==> config.mk <==
export PLATFORM = asap7
export DESIGN_NAME = pipe_addsub
export DESIGN_NICKNAME = d
export VERILOG_FILES = /design/src/rtl/pipe_addsub.sv
export SDC_FILE = /design/constraint.sdc
export NUM_CORES = 1
export LEC_CHECK = 0
export BUFFER_PORTS_ARGS = -buffer_cell BUFx2_ASAP7_75t_R
export CAP_MARGIN = 20
export CORE_UTILIZATION = 55
export CORNER = TC
export CTS_CLUSTER_DIAMETER = 25
export DETAILED_ROUTE_END_ITERATION = 8
export PLACE_DENSITY = 0.85
export RECOVER_POWER = 100
export SETUP_SLACK_MARGIN = 50.0
export SLEW_MARGIN = 0
export SYNTH_ARGS = -nofsm -noshare
export SYNTH_HDL_FRONTEND = slang
export SYNTH_SLANG_ARGS = --single-unit
==> constraint.sdc <==
# times in ps, capacitances in fF
create_clock -name clock -period 455 [get_ports clock]
set_input_delay 91 -clock clock [delete_from_list [all_inputs] [get_ports clock]]
set_output_delay 91 -clock clock [all_outputs]
set_load 2 [all_outputs]
==> src/rtl/pipe_addsub.sv <==
`default_nettype none
// +--------------------------------------------------------------------------+
// | pipe_addsub : pipelined add/sub, carry chain split into STAGES chunks     |
// | Rev 1.0                                                                   |
// +--------------------------------------------------------------------------+
module pipe_addsub #(
  parameter int WIDTH  = 32,
  parameter int STAGES = 4
) (
  input  logic             clock,
  input  logic             reset,
  input  logic             in_valid,
  output logic             in_ready,
  input  logic [WIDTH-1:0] a,
  input  logic [WIDTH-1:0] b,
  input  logic             sub,
  output logic             out_valid,
  input  logic             out_ready,
  output logic [WIDTH-1:0] sum,
  output logic             c,
  output logic             ovf,
  output logic             zero
);

  localparam int CW   = WIDTH / STAGES;
  localparam int LAST = STAGES - 1;

  logic             advance;
  logic             valid_q [STAGES];
  logic             carry_q [STAGES];
  logic [WIDTH-1:0] a_q     [STAGES];
  logic [WIDTH-1:0] bx_q    [STAGES];
  logic [WIDTH-1:0] res_q   [STAGES];

  logic             out_valid_q;
  logic [WIDTH-1:0] sum_q;
  logic             c_q;
  logic             ovf_q;
  logic             zero_q;

  logic [WIDTH-1:0] sum_d;
  logic             ovf_d;

  // The whole pipeline freezes on a stall; bubbles are never collapsed.
  assign advance  = !out_valid_q || out_ready;
  assign in_ready = advance;

  for (genvar k = 0; k < STAGES; k++) begin : g_stage
    logic             valid_in;
    logic             carry_in;
    logic [WIDTH-1:0] a_in;
    logic [WIDTH-1:0] bx_in;
    logic [WIDTH-1:0] res_in;
    logic [WIDTH-1:0] res_d;
    logic [CW:0]      chunk_d;

    if (k == 0) begin : g_head
      // Subtraction is a + ~b + 1; the +1 enters as the chunk-0 carry-in.
      assign valid_in = in_valid;
      assign carry_in = sub;
      assign a_in     = a;
      assign bx_in    = b ^ {WIDTH{sub}};
      assign res_in   = '0;
    end else begin : g_body
      assign valid_in = valid_q[k-1];
      assign carry_in = carry_q[k-1];
      assign a_in     = a_q[k-1];
      assign bx_in    = bx_q[k-1];
      assign res_in   = res_q[k-1];
    end

    assign chunk_d = {1'b0, a_in[k*CW +: CW]} + {1'b0, bx_in[k*CW +: CW]}
                   + {{CW{1'b0}}, carry_in};

    always_comb begin
      res_d                = res_in;
      res_d[k*CW +: CW]    = chunk_d[CW-1:0];
    end

    always_ff @(posedge clock) begin
      if (reset) begin
        valid_q[k] <= 1'b0;
      end else if (advance) begin
        valid_q[k] <= valid_in;
      end
    end

    always_ff @(posedge clock) begin
      if (advance) begin
        carry_q[k] <= chunk_d[CW];
        a_q[k]     <= a_in;
        bx_q[k]    <= bx_in;
        res_q[k]   <= res_d;
      end
    end
  end

  // Signs of a and the (possibly inverted) b agree for both add and sub overflow.
  assign sum_d = res_q[LAST];
  assign ovf_d = (a_q[LAST][WIDTH-1] == bx_q[LAST][WIDTH-1]) &&
                 (sum_d[WIDTH-1] != a_q[LAST][WIDTH-1]);

  always_ff @(posedge clock) begin
    if (reset) begin
      out_valid_q <= 1'b0;
      sum_q       <= '0;
      c_q         <= 1'b0;
      ovf_q       <= 1'b0;
      zero_q      <= 1'b0;
    end else if (advance) begin
      out_valid_q <= valid_q[LAST];
      if (valid_q[LAST]) begin
        sum_q  <= sum_d;
        c_q    <= carry_q[LAST];
        ovf_q  <= ovf_d;
        zero_q <= ~|sum_d;
      end
    end
  end

  assign out_valid = out_valid_q;
  assign sum       = sum_q;
  assign c         = c_q;
  assign ovf       = ovf_q;
  assign zero      = zero_q;

endmodule
`default_nettype wire
# Word level (Yosys, flattened, before mapping)

Memories as Yosys holds them, arrays and structs flattened. A register that Yosys moved wholly into a read port is not among the register bits.
Index checks and enable logic that the tools add are counted.
Widths: inputs -> output; s select.

$add $sub $neg: 8
$mul: 0
Reduce and logical (&&, ||, !) cells: 6
Bitwise operators: 5
Multiplexer cells: 10
Order comparisons: 0
Div/mod/pow operators: 0
Eq/ne operators: 2
Shifts and indexed selects: 0

Operators by type and width:

| operator          | number |
|---|---|
| $add 8x8->9       | 4 |
| $add 9x1->9       | 4 |
| $reduce_or 32->1  | 1 |
| $xor 32x32->32    | 1 |
| $mux 1            | 10 |
| $or 1x1->1        | 4 |
| $logic_not 1->1   | 2 |
| $reduce_and 2->1  | 1 |
| $eq 1x1->1        | 1 |
| $logic_and 1x1->1 | 1 |
| $logic_or 1x1->1  | 1 |
| $ne 1x1->1        | 1 |

ROM bits: 0
Input port bits: 69
Logic and storage cells: 40
Memories: 5
RAM bits: 392
Output and inout port bits: 37
Register bits: 35
Bits in latches: 0

Memories:

| memory  | depth | width | rd ports | clocked after memory_dff | wr ports | line | source |
|---|---|---|---|---|---|---|---|
| a_q     | 4     | 32    | 4        | 0                        | 4        | 31   | `logic [WIDTH-1:0] a_q [STAGES];` |
| bx_q    | 4     | 32    | 4        | 0                        | 4        | 32   | `logic [WIDTH-1:0] bx_q [STAGES];` |
| res_q   | 4     | 32    | 4        | 0                        | 4        | 33   | `logic [WIDTH-1:0] res_q [STAGES];` |
| carry_q | 4     | 1     | 4        | 1                        | 4        | 30   | `logic carry_q [STAGES];` |
| valid_q | 4     | 1     | 4        | 0                        | 4        | 29   | `logic valid_q [STAGES];` |

# Logic depth before layout (Yosys ltp)

Gate-level depths: netlist of the first run.

Depth in word-level cells: 6
Mapped depth: 12

# Least setup slack after synthesis of the first run

No wires, ideal clock.

Path kind: input to register
Start: input port sub
End: memory res_q[0][6]
Data arrival time: 410.7 ps
Setup slack: 23.9 ps
Buffers on the path: 4
Required time: 434.6 ps
Stages: 12
Setup time: 20.4 ps
Path through: BUFx12f > BUFx3 > BUFx2 > BUFx2 > XOR2x2 > FAx1 > INVx1 > AO221x2 > OA21x2 > AO21x1 > NAND2x1 > AO221x1

RTL lines:

| element     | line | source |
|---|---|---|
| from (decl) | 16   | `input logic sub,` |
| to (decl)   | 33   |  |

==> flow_metrics.py, run 1 <==
metrics = {
    "pwr": {
        "vdd_ir_drop_max_uv": 3740,
        "power.density_nw_per_um2": 9880,
        "power_mw": 1.55,
        "leakagePower_nw": 137,
    },
    "floorplan": {
        "rows": 59,
        "die_h_um": 18.2,
        "num_io_pins": 106,
        "die_area_um2": 330,
        "initial_core_util_pct": 56.1,
        "fp.coreArea_um2": 256,
        "fp.dieW_um": 18.2,
    },
    "finish": {
        "diodes": 0,
        "final_cell_mix": "222 x DFFHQNx1, 118 x BUFx2, 112 x AND2x2",
        "area_growth_pct": 9.39,
        "fin_nets": 1161,
        "drive_gt1_share_pct": 42.3,
        "utilization_pct": 61.3,
        "layout_commonest_cell": "DFFHQNx1",
    },
    "logic_synthesis": {
        "yosysSeqAreaShare_pct": 45.0,
        "synth.distinct_cells": 36,
        "synth_area_leader_cell": "DFFHQNx1",
        "avgSynthCellArea_um2": 0.143,
        "syn-num-nets": 1083,
        "synth_cells": 1007,
        "synth_seq_cells": 222,
        "yosys-top-cells-area": "DFFHQNx1 45%, AOI21x1 8.0%, AND2x2 6.8%",
        "yosysWarnings": 1,
        "syn_area_um2": 144,
        "async_reset_ff_share_pct": 0,
        "synth_ff_type": "DFFHQNx1",
        "synth_top_area_share_pct": 45.0,
    },
    "setup_path": {
        "cp_data_required_time_ps": 535,
        "cp-start-kind": "register",
        "r2r_start": "out_valid",
        "critPathMaxFanout": 135,
        "crit_arrival_ps": 506,
        "rr_worst_depth": 5,
        "cp-startpoint": "out_valid",
        "worst-r2r-setup-slack_ps": 29,
        "crit_type": "register to register",
        "worstSetupEndpointType": "register",
        "r2r-end": "a_q[1][17]",
    },
    "drt": {
        "wire_per_inst_um": 1.66,
        "dr.pass1.iters": 4,
        "routed_via_density": 6.61,
        "wl_m4_um": 152,
        "ant_nets": 0,
        "wl_m2_um": 959,
        "drc": 0,
        "vias": 8047,
        "first_iter_violations": 231,
        "route.m3.wl_um": 839,
        "wirelength_um": 2020,
    },
    "place": {
        "place_hpwl_um": 1440,
        "port_buffers": 105,
        "routabilityCongestion": 0.527,
    },
    "outcome": {
        "status": "finished, violations left",
        "violations": "max-capacitance violations, max-slew violations",
    },
    "grt": {
        "overflow": 0,
        "grt_pass1_vias": 7597,
        "grt_usage_pct": 7.49,
        "grt_max_degree": 136,
        "grt_pass1_wl_um": 3400,
    },
    "timing": {
        "hold_viol": 0,
        "drv_slew": 235,
        "tightest_slew_ps": 460,
        "finalCriticalPeriod_ps": 426,
        "setup_viol": 0,
        "fin_tns_setup_ps": 0,
        "fmax_ghz": 2.35,
        "relSlewSlack_pct": -43.7,
        "rsz0062_at_grt": "false",
        "period_share_pct": 93.6,
        "fin_skew_ps": 6.36,
    },
    "clocking": {
        "clkSinkCount": 222,
        "clockBufferDepth": 3,
        "cts_tree": "built",
        "cts_buffers": 25,
        "cts_hold_buf": 0,
        "ctsRootBufferMaster": "BUFx4",
        "postCtsSetupRepairBufs": 0,
        "ctsResizeCount": 0,
        "cts.htree.levels": 1,
        "clkTransAtPathRegs_ps": 15,
        "insertion_delay_ps": 95,
    },
    "min_path": {
        "min_from": "reset",
        "min_to": "out_valid",
        "holdPathStages": 2,
        "hold_path.class": "input pin to register",
    },
    "run": {
        "drv_cap": 1,
    },
}
[where the power goes]
part / switching [mW] / internal (mW) / leakage (nW)
combinational: 0.104 / 0.167 / 78.7
sequential: 0.0959 / 0.747 / 50.6
clock: 0.190 / 0.249 / 8.11
total: 0.390 / 1.16 / 137
[sequential cells by signal, indices dropped and copies added (netlist names), 4 cells and up]
name,count
res_q,80
a_q,49
bx_q,49
sum,32
carry_q,4
valid_q,4
[final cells by class]
cell class / instances / area, um^2
Fill cell: 1276 / 99.2
Inverter: 72 / 3.25
Multi-Input combinational cell: 652 / 71.1
Tap cell: 118 / 3.44
Clock buffer: 40 / 6.05
Timing Repair Buffer: 112 / 8.54
Clock inverter: 1 / 0.0729
Sequential cell: 222 / 64.7
[per-layer routing]
metal | vias up | share of wire (%) | track usage [%]
M1 | 3446 | - | -
M2 | 4269 | 48 | 20.2
M3 | 263 | 42 | 12.7
M4 | 69 | 7.5 | 2.17
M5 | 0 | 3.2 | 2.00
M6 | 0 | 0 | 0
M7 | - | 0 | 0
[how the worst max path moves through the flow]
stage	to	slack [ps]	depth (start not counted)
floorplan	res_q[0][6]	53	12
CTS	in_ready	92	3
finish	a_q[1][17]	29	5
global placement	carry_q[0]	91	8
global route	res_q[0][7]	45	5
detailed placement	carry_q[0]	86	8
[logic make-up (layout without fill, tap and decap cells)]
family	count (synthesis)	count (layout)	synth area share (%)
adders and majority gates	36	36	3.64
AOI/OAI and AO/OA	268	268	20.4
DFF	222	222	45.0
xor gates and xnor gates	80	80	8.95
and+or+nand+nor	268	268	16.5
buffers and inverters	133	225	5.47
[synth_stat cells (4+ instances only)]
cell type	n
FAx1	7
AO21x1	74
XOR2x2	48
BUFx2	59
INVx1	71
NOR2x1	63
AND4x1	4
DFFHQNx1	222
OA21x2	30
AND2x2	112
AND5x1	5
AO221x1	5
AOI21x1	99
NAND2x1	61
XNOR2x2	30
OA211x2	43
OR2x2	10
OR3x1	6
AND3x1	6
MAJx2	29
[through the flow]
step / hold WS [ps] / instance area, um^2 / std cells / setup slack, ps
floorplan: 50.5 / 144 / 1007 / 52.5
global placement: 51.4 / 151 / 1176 / 91.4
detailed placement: 51.9 / 151 / 1176 / 86.5
CTS: 3.25 / 158 / 1217 / 92.4
global route: 0.347 / 157 / 1217 / 45.1
finish: 6.36 / 157 / 1217 / 28.9
[critical path, cell delays in order, from the launching register on]
cell and delay, ps:
DFFHQNx1 55, NOR2x1 31, INVx4 32, BUFx24 47, NAND2x1 65, OA21x2 32
Note: power is estimated with default switching activity, not from simulation.
==> run 2, diff against run 1 <==
Settings changed: CAP_MARGIN 20 to default, CORE_UTILIZATION 55 to 40, PLACE_DENSITY 0.85 to 0.67.
==> run 2 against run 1 <==
Net effect:
- the flow now finishes without violations
- fmax increased by 14%
- clock power rose by 4.8%
- first-iteration DRC count decreased by 2.6%
- wire length is 9.9% higher
==> flow_metrics.py, run 2 (synthesized netlist as in run 1, its figures left out) <==
metrics = {
    "finish": {
        "top_register": "res_q",
        "stdcell_count": 1242,
        "postLayoutCellArea_um2": 158,
        "final_cell_mix": "222 x DFFHQNx1, 117 x BUFx2, 112 x AND2x2",
        "largest_reg_flops": 80,
        "diodes": 0,
        "reg_top3": "res_q: 80 flops, a_q: 49 flops, bx_q: 49 flops",
        "layout_commonest_cell": "DFFHQNx1",
        "drive_gt1_share_pct": 42.7,
        "fin_nets": 1167,
        "area_growth_pct": 10.1,
    },
    "clocking": {
        "ctsResizeCount": 0,
        "cts_tree": "built",
        "clkSinkCount": 222,
        "postCtsSetupRepairBufs": 0,
        "cts_buffers": 27,
        "clockBufferDepth": 3,
        "cts_hold_buf": 1,
        "clkTransAtPathRegs_ps": 15,
        "cts.htree.levels": 1,
        "ctsRootBufferMaster": "BUFx4",
        "insertion_delay_ps": 97,
    },
    "setup_path": {
        "crit_arrival_ps": 284,
        "crit_cells": 3,
        "critPathMaxFanout": 31,
        "cp_data_required_time_ps": 364,
        "cp-start-kind": "register",
        "worstSetupEndpointType": "output pin",
        "rr_worst_depth": 5,
        "crit_buf_inv": 2,
        "max_stage_delay_ps": 57,
        "slowest_stage": "DFFHQNx1",
        "critPathTopFamily": "buffers and inverters",
        "crit_type": "register to output pin",
        "path_cells": "NOR2x1 > INVx4 > BUFx2",
    },
    "floorplan": {
        "die_area_um2": 439,
        "initial_core_util_pct": 40.8,
        "rows": 69,
        "num_io_pins": 106,
        "die_h_um": 21.0,
        "fp.coreArea_um2": 352,
        "fp.dieW_um": 21.0,
    },
    "timing": {
        "fmax_ghz": 2.66,
        "hold_viol": 0,
        "setup_viol": 0,
        "tightest_slew_ps": 263,
        "finalCriticalPeriod_ps": 375,
        "period_share_pct": 82.5,
        "relSlewSlack_pct": 17.9,
        "fin_skew_ps": 6.73,
        "rsz0062_at_grt": "false",
        "drv_slew": 0,
        "fin_tns_setup_ps": 0,
        "setup_ws_ps": 79.6,
    },
    "grt": {
        "grt_max_degree": 134,
        "grt_pass1_vias": 7465,
        "overflow": 0,
        "grt_usage_pct": 6.15,
        "grt_pass1_wl_um": 3640,
    },
    "place": {
        "pre_cts_ws_ps": 97.9,
        "postPlaceCellArea_um2": 152,
        "place_hpwl_um": 1570,
        "port_buffers": 105,
        "place_inst": 1199,
        "routabilityCongestion": 0.515,
    },
    "drt": {
        "routed_via_density": 6.49,
        "ant_nets": 0,
        "dr.pass1.iters": 4,
        "drc": 0,
        "vias": 8058,
        "wirelength_um": 2220,
        "first_iter_violations": 225,
        "wire_per_inst_um": 1.78,
    },
    "outcome": {
        "status": "complete, no violations",
    },
    "pwr": {
        "power.density_nw_per_um2": 9960,
        "leakagePower_nw": 138,
        "vdd_ir_drop_max_uv": 2570,
    },
    "run": {
        "drv_cap": 0,
    },
    "min_path": {
        "hold_path.class": "input pin to register",
        "holdPathStages": 2,
    },
}
-- run 2: area by class of cell --
cell class | instances | area [um^2]
timing repair buffer | 116 | 8.63
multi-input combinational | 652 | 71.1
fill | 1698 | 194
tap | 138 | 4.02
sequential | 222 | 64.7
clock buffer | 42 | 6.47
inverter | 72 | 3.25
-- run 2: worst register-to-register path, stage delays in order, from the launching register on --
cell      delay [ps]
DFFHQNx1          57
NOR2x1            37
INVx4             47
BUFx2            142
NOR2x1            53
AO21x1            28
-- run 2: power breakdown --
| group | switching (mW) | internal (mW) |
|---|---|---|
| clock network | 0.195 | 0.265 |
| logic | 0.105 | 0.167 |
| registers | 0.0966 | 0.747 |
-- run 2: worst paths after layout --
path                             startpoint  slack (ps)          end
worst min-delay path                  a[20]          15   a_q[0][20]
worst max register to register    out_valid          85   a_q[0][31]
worst min register to register  res_q[2][5]          48  res_q[3][5]
worst max-delay path              out_valid          80     in_ready
-- run 2: stage by stage --
step           hold WS (ps)  util (%)  power [mW]
6_report               15.2      44.9        1.58
5_1_grt                6.04      44.9        1.63
2_1_floorplan          50.5         -        1.09
3_3_place_gp           51.1      43.2        1.13
4_1_cts                9.85      45.1        1.59
3_5_place_dp           51.9      43.2        1.14
-- run 2: routing by layer --
metal	vias to the layer above	routed length (um)	track usage, %
M5	0	72	1.64
M3	251	843	9.51
M2	4274	1140	17.6
M1	3456	-	-
M6	0	0	0
M7	-	0	0
M4	77	163	1.77
==> run 3, diff against run 2 <==
Settings changed: PLACE_DENSITY 0.67 to 0.7.
Clock period 455 ps to 310 ps, I/O delays scaled along.
==> run 3 against run 2 <==
Net effect:
- the run now ends with negative setup slack unresolved
- final area is 6.4% higher
- via count is 6.0% higher
- utilization rose by 2.9 points
- die area unchanged
- final cell count rose by 8.6%
- count of clock-buffer cells in the layout is 2 higher
- hold slack worse by 9.7 ps
- largest cell class unchanged
- largest power group unchanged
- highest routed layer unchanged
==> flow_metrics.py, run 3 (synthesized netlist as in run 1, its figures left out) <==
metrics = {
    "floorplan": {
        "num_io_pins": 106,
        "initial_core_util_pct": 40.8,
        "fp.coreArea_um2": 352,
        "die_area_um2": 439,
        "fp.dieW_um": 21.0,
        "die_h_um": 21.0,
        "rows": 69,
    },
    "pwr": {
        "sequentialPowerShare_pct": 53.1,
        "power_mw": 2.34,
        "leakagePower_nw": 154,
        "p_clk_share_pct": 28.1,
        "power_frac_comb_pct": 18.8,
        "p_int_mw": 1.74,
        "power.density_nw_per_um2": 13900,
        "p_sw_uw": 595,
        "swShare_pct": 25.5,
        "vdd_ir_drop_max_uv": 3900,
    },
    "setup_path": {
        "critPathMaxFanout": 2,
        "r2r_start": "bx_q[0][8]",
        "rr_worst_depth": 11,
        "worst-r2r-setup-slack_ps": -30,
        "crit_type": "register to register",
        "r2r-end": "carry_q[1]",
        "crit_arrival_ps": 423,
        "cp_data_required_time_ps": 392,
        "cp-start-kind": "register",
        "worstSetupEndpointType": "register",
    },
    "finish": {
        "layout_commonest_cell": "DFFHQNx1",
        "diodes": 0,
        "reg_top3": "res_q: 80 flops, a_q: 49 flops, bx_q: 49 flops",
        "largest_reg_flops": 80,
        "fin_nets": 1270,
        "postLayoutCellArea_um2": 168,
        "stdcell_count": 1349,
        "top_register": "res_q",
        "final_cell_mix": "222 x DFFHQNx1, 167 x BUFx2, 112 x AND2x2",
        "drive_gt1_share_pct": 48.4,
        "area_growth_pct": 17.2,
    },
    "run": {
        "drv_cap": 0,
    },
    "drt": {
        "vias": 8544,
        "wl_m2_um": 1160,
        "wirelength_um": 2340,
        "dr.pass1.iters": 4,
        "ant_nets": 0,
        "drc": 0,
        "wl_m4_um": 150,
        "route.m3.wl_um": 966,
        "first_iter_violations": 298,
        "wire_per_inst_um": 1.74,
        "routed_via_density": 6.33,
    },
    "timing": {
        "relSlewSlack_pct": 53.2,
        "hold_viol": 0,
        "rsz0062_at_grt": "true",
        "fin_tns_setup_ps": -134,
        "fin_skew_ps": 7.10,
        "finalCriticalPeriod_ps": 340,
        "drv_slew": 0,
        "setup_ws_ps": -30.3,
        "tightest_slew_ps": 150,
        "setup_viol": 7,
        "period_share_pct": 110,
        "fmax_ghz": 2.94,
    },
    "outcome": {
        "violations": "negative setup slack",
        "status": "finished, violations left",
    },
    "min_path": {
        "holdPathStages": 3,
        "hold_path.class": "input pin to register",
        "min_from": "a[8]",
        "min_to": "a_q[0][8]",
    },
    "clocking": {
        "clockBufferDepth": 3,
        "clkTransAtPathRegs_ps": 16,
        "cts_buffers": 26,
        "insertion_delay_ps": 97,
        "cts_tree": "built",
        "cts.htree.levels": 1,
        "ctsRootBufferMaster": "BUFx4",
        "clkSinkCount": 222,
    },
    "grt": {
        "grt_pass1_wl_um": 3700,
        "overflow": 0,
        "grt_max_degree": 84,
        "grt_pass1_vias": 7817,
        "grt_usage_pct": 6.23,
    },
    "place": {
        "postPlaceCellArea_um2": 156,
        "place_inst": 1231,
        "place_hpwl_um": 1630,
        "routabilityCongestion": 0.526,
        "port_buffers": 105,
    },
}
run 3: repair_timing:
item                       CTS  global route
setup buffers               10             8
hold buffers                42             8
gates resized for setup     11            21
hold endpoints to repair    25             8
setup endpoints to repair   43            51
pin swaps                   10             8
gates cloned                 0             5
run 3: layout make-up:
cell class                 instances  area, um^2
fill                            1741         184
multi-input combinational        652        71.3
sequential                       222        64.7
timing repair buffer             220        18.7
clock buffer                      44        6.27
tap                              138        4.02
inverter                          72        3.28
clock inverter                     1      0.0729
run 3: critical path, stage by stage, from the launching register on:
cell and delay (ps):
DFFHQNx1 53, INVx2 15, FAx1 25, INVx1 21
FAx1 26, MAJx2 34, MAJx2 30, MAJx2 29
MAJx2 31, MAJx2 28, OA21x2 18, OAI22x1 13
run 3: how the worst max path moves through the flow:
stage / startpoint / endpoint / slack (ps) / cells after the start
floorplan: sub / carry_q[0] / -36 / 12
global placement: carry_q[2] / carry_q[3] / -26 / 11
detailed placement: a_q[0][8] / carry_q[1] / -36 / 11
CTS: bx_q[0][8] / carry_q[1] / -33 / 11
global route: a_q[0][8] / carry_q[1] / -38 / 11
finish: bx_q[0][8] / carry_q[1] / -30 / 11
run 3: power by group through the flow:
stage                     logic (mW)  registers (mW)  clock network [mW]
after floorplan                0.357            1.24                   0
after CTS                      0.436            1.24               0.667
final                          0.440            1.24               0.657
after global placement         0.410            1.27                   0
after detailed placement       0.416            1.27                   0
after global routing           0.463            1.25               0.695
run 3: through the flow:
step	util [%]	setup WS (ps)	hold WS, ps
floorplan	-	-35.7	50.6
detailed placement	44.2	-35.9	51.8
finish	47.8	-30.3	5.50
CTS	47.2	-32.7	0.406
global placement	44.2	-26.4	51.6
global route	47.8	-38.3	0.686
run 3: per-layer routing:
layer  share of wire, %  GRT usage, %  vias up
M5                  2.8          1.59        0
M6                    0             0        0
M3                   41          10.2      268
M4                  6.4          1.81       70
M7                    0             0        -
M2                   50          17.2     4541
M1                    -             -     3665
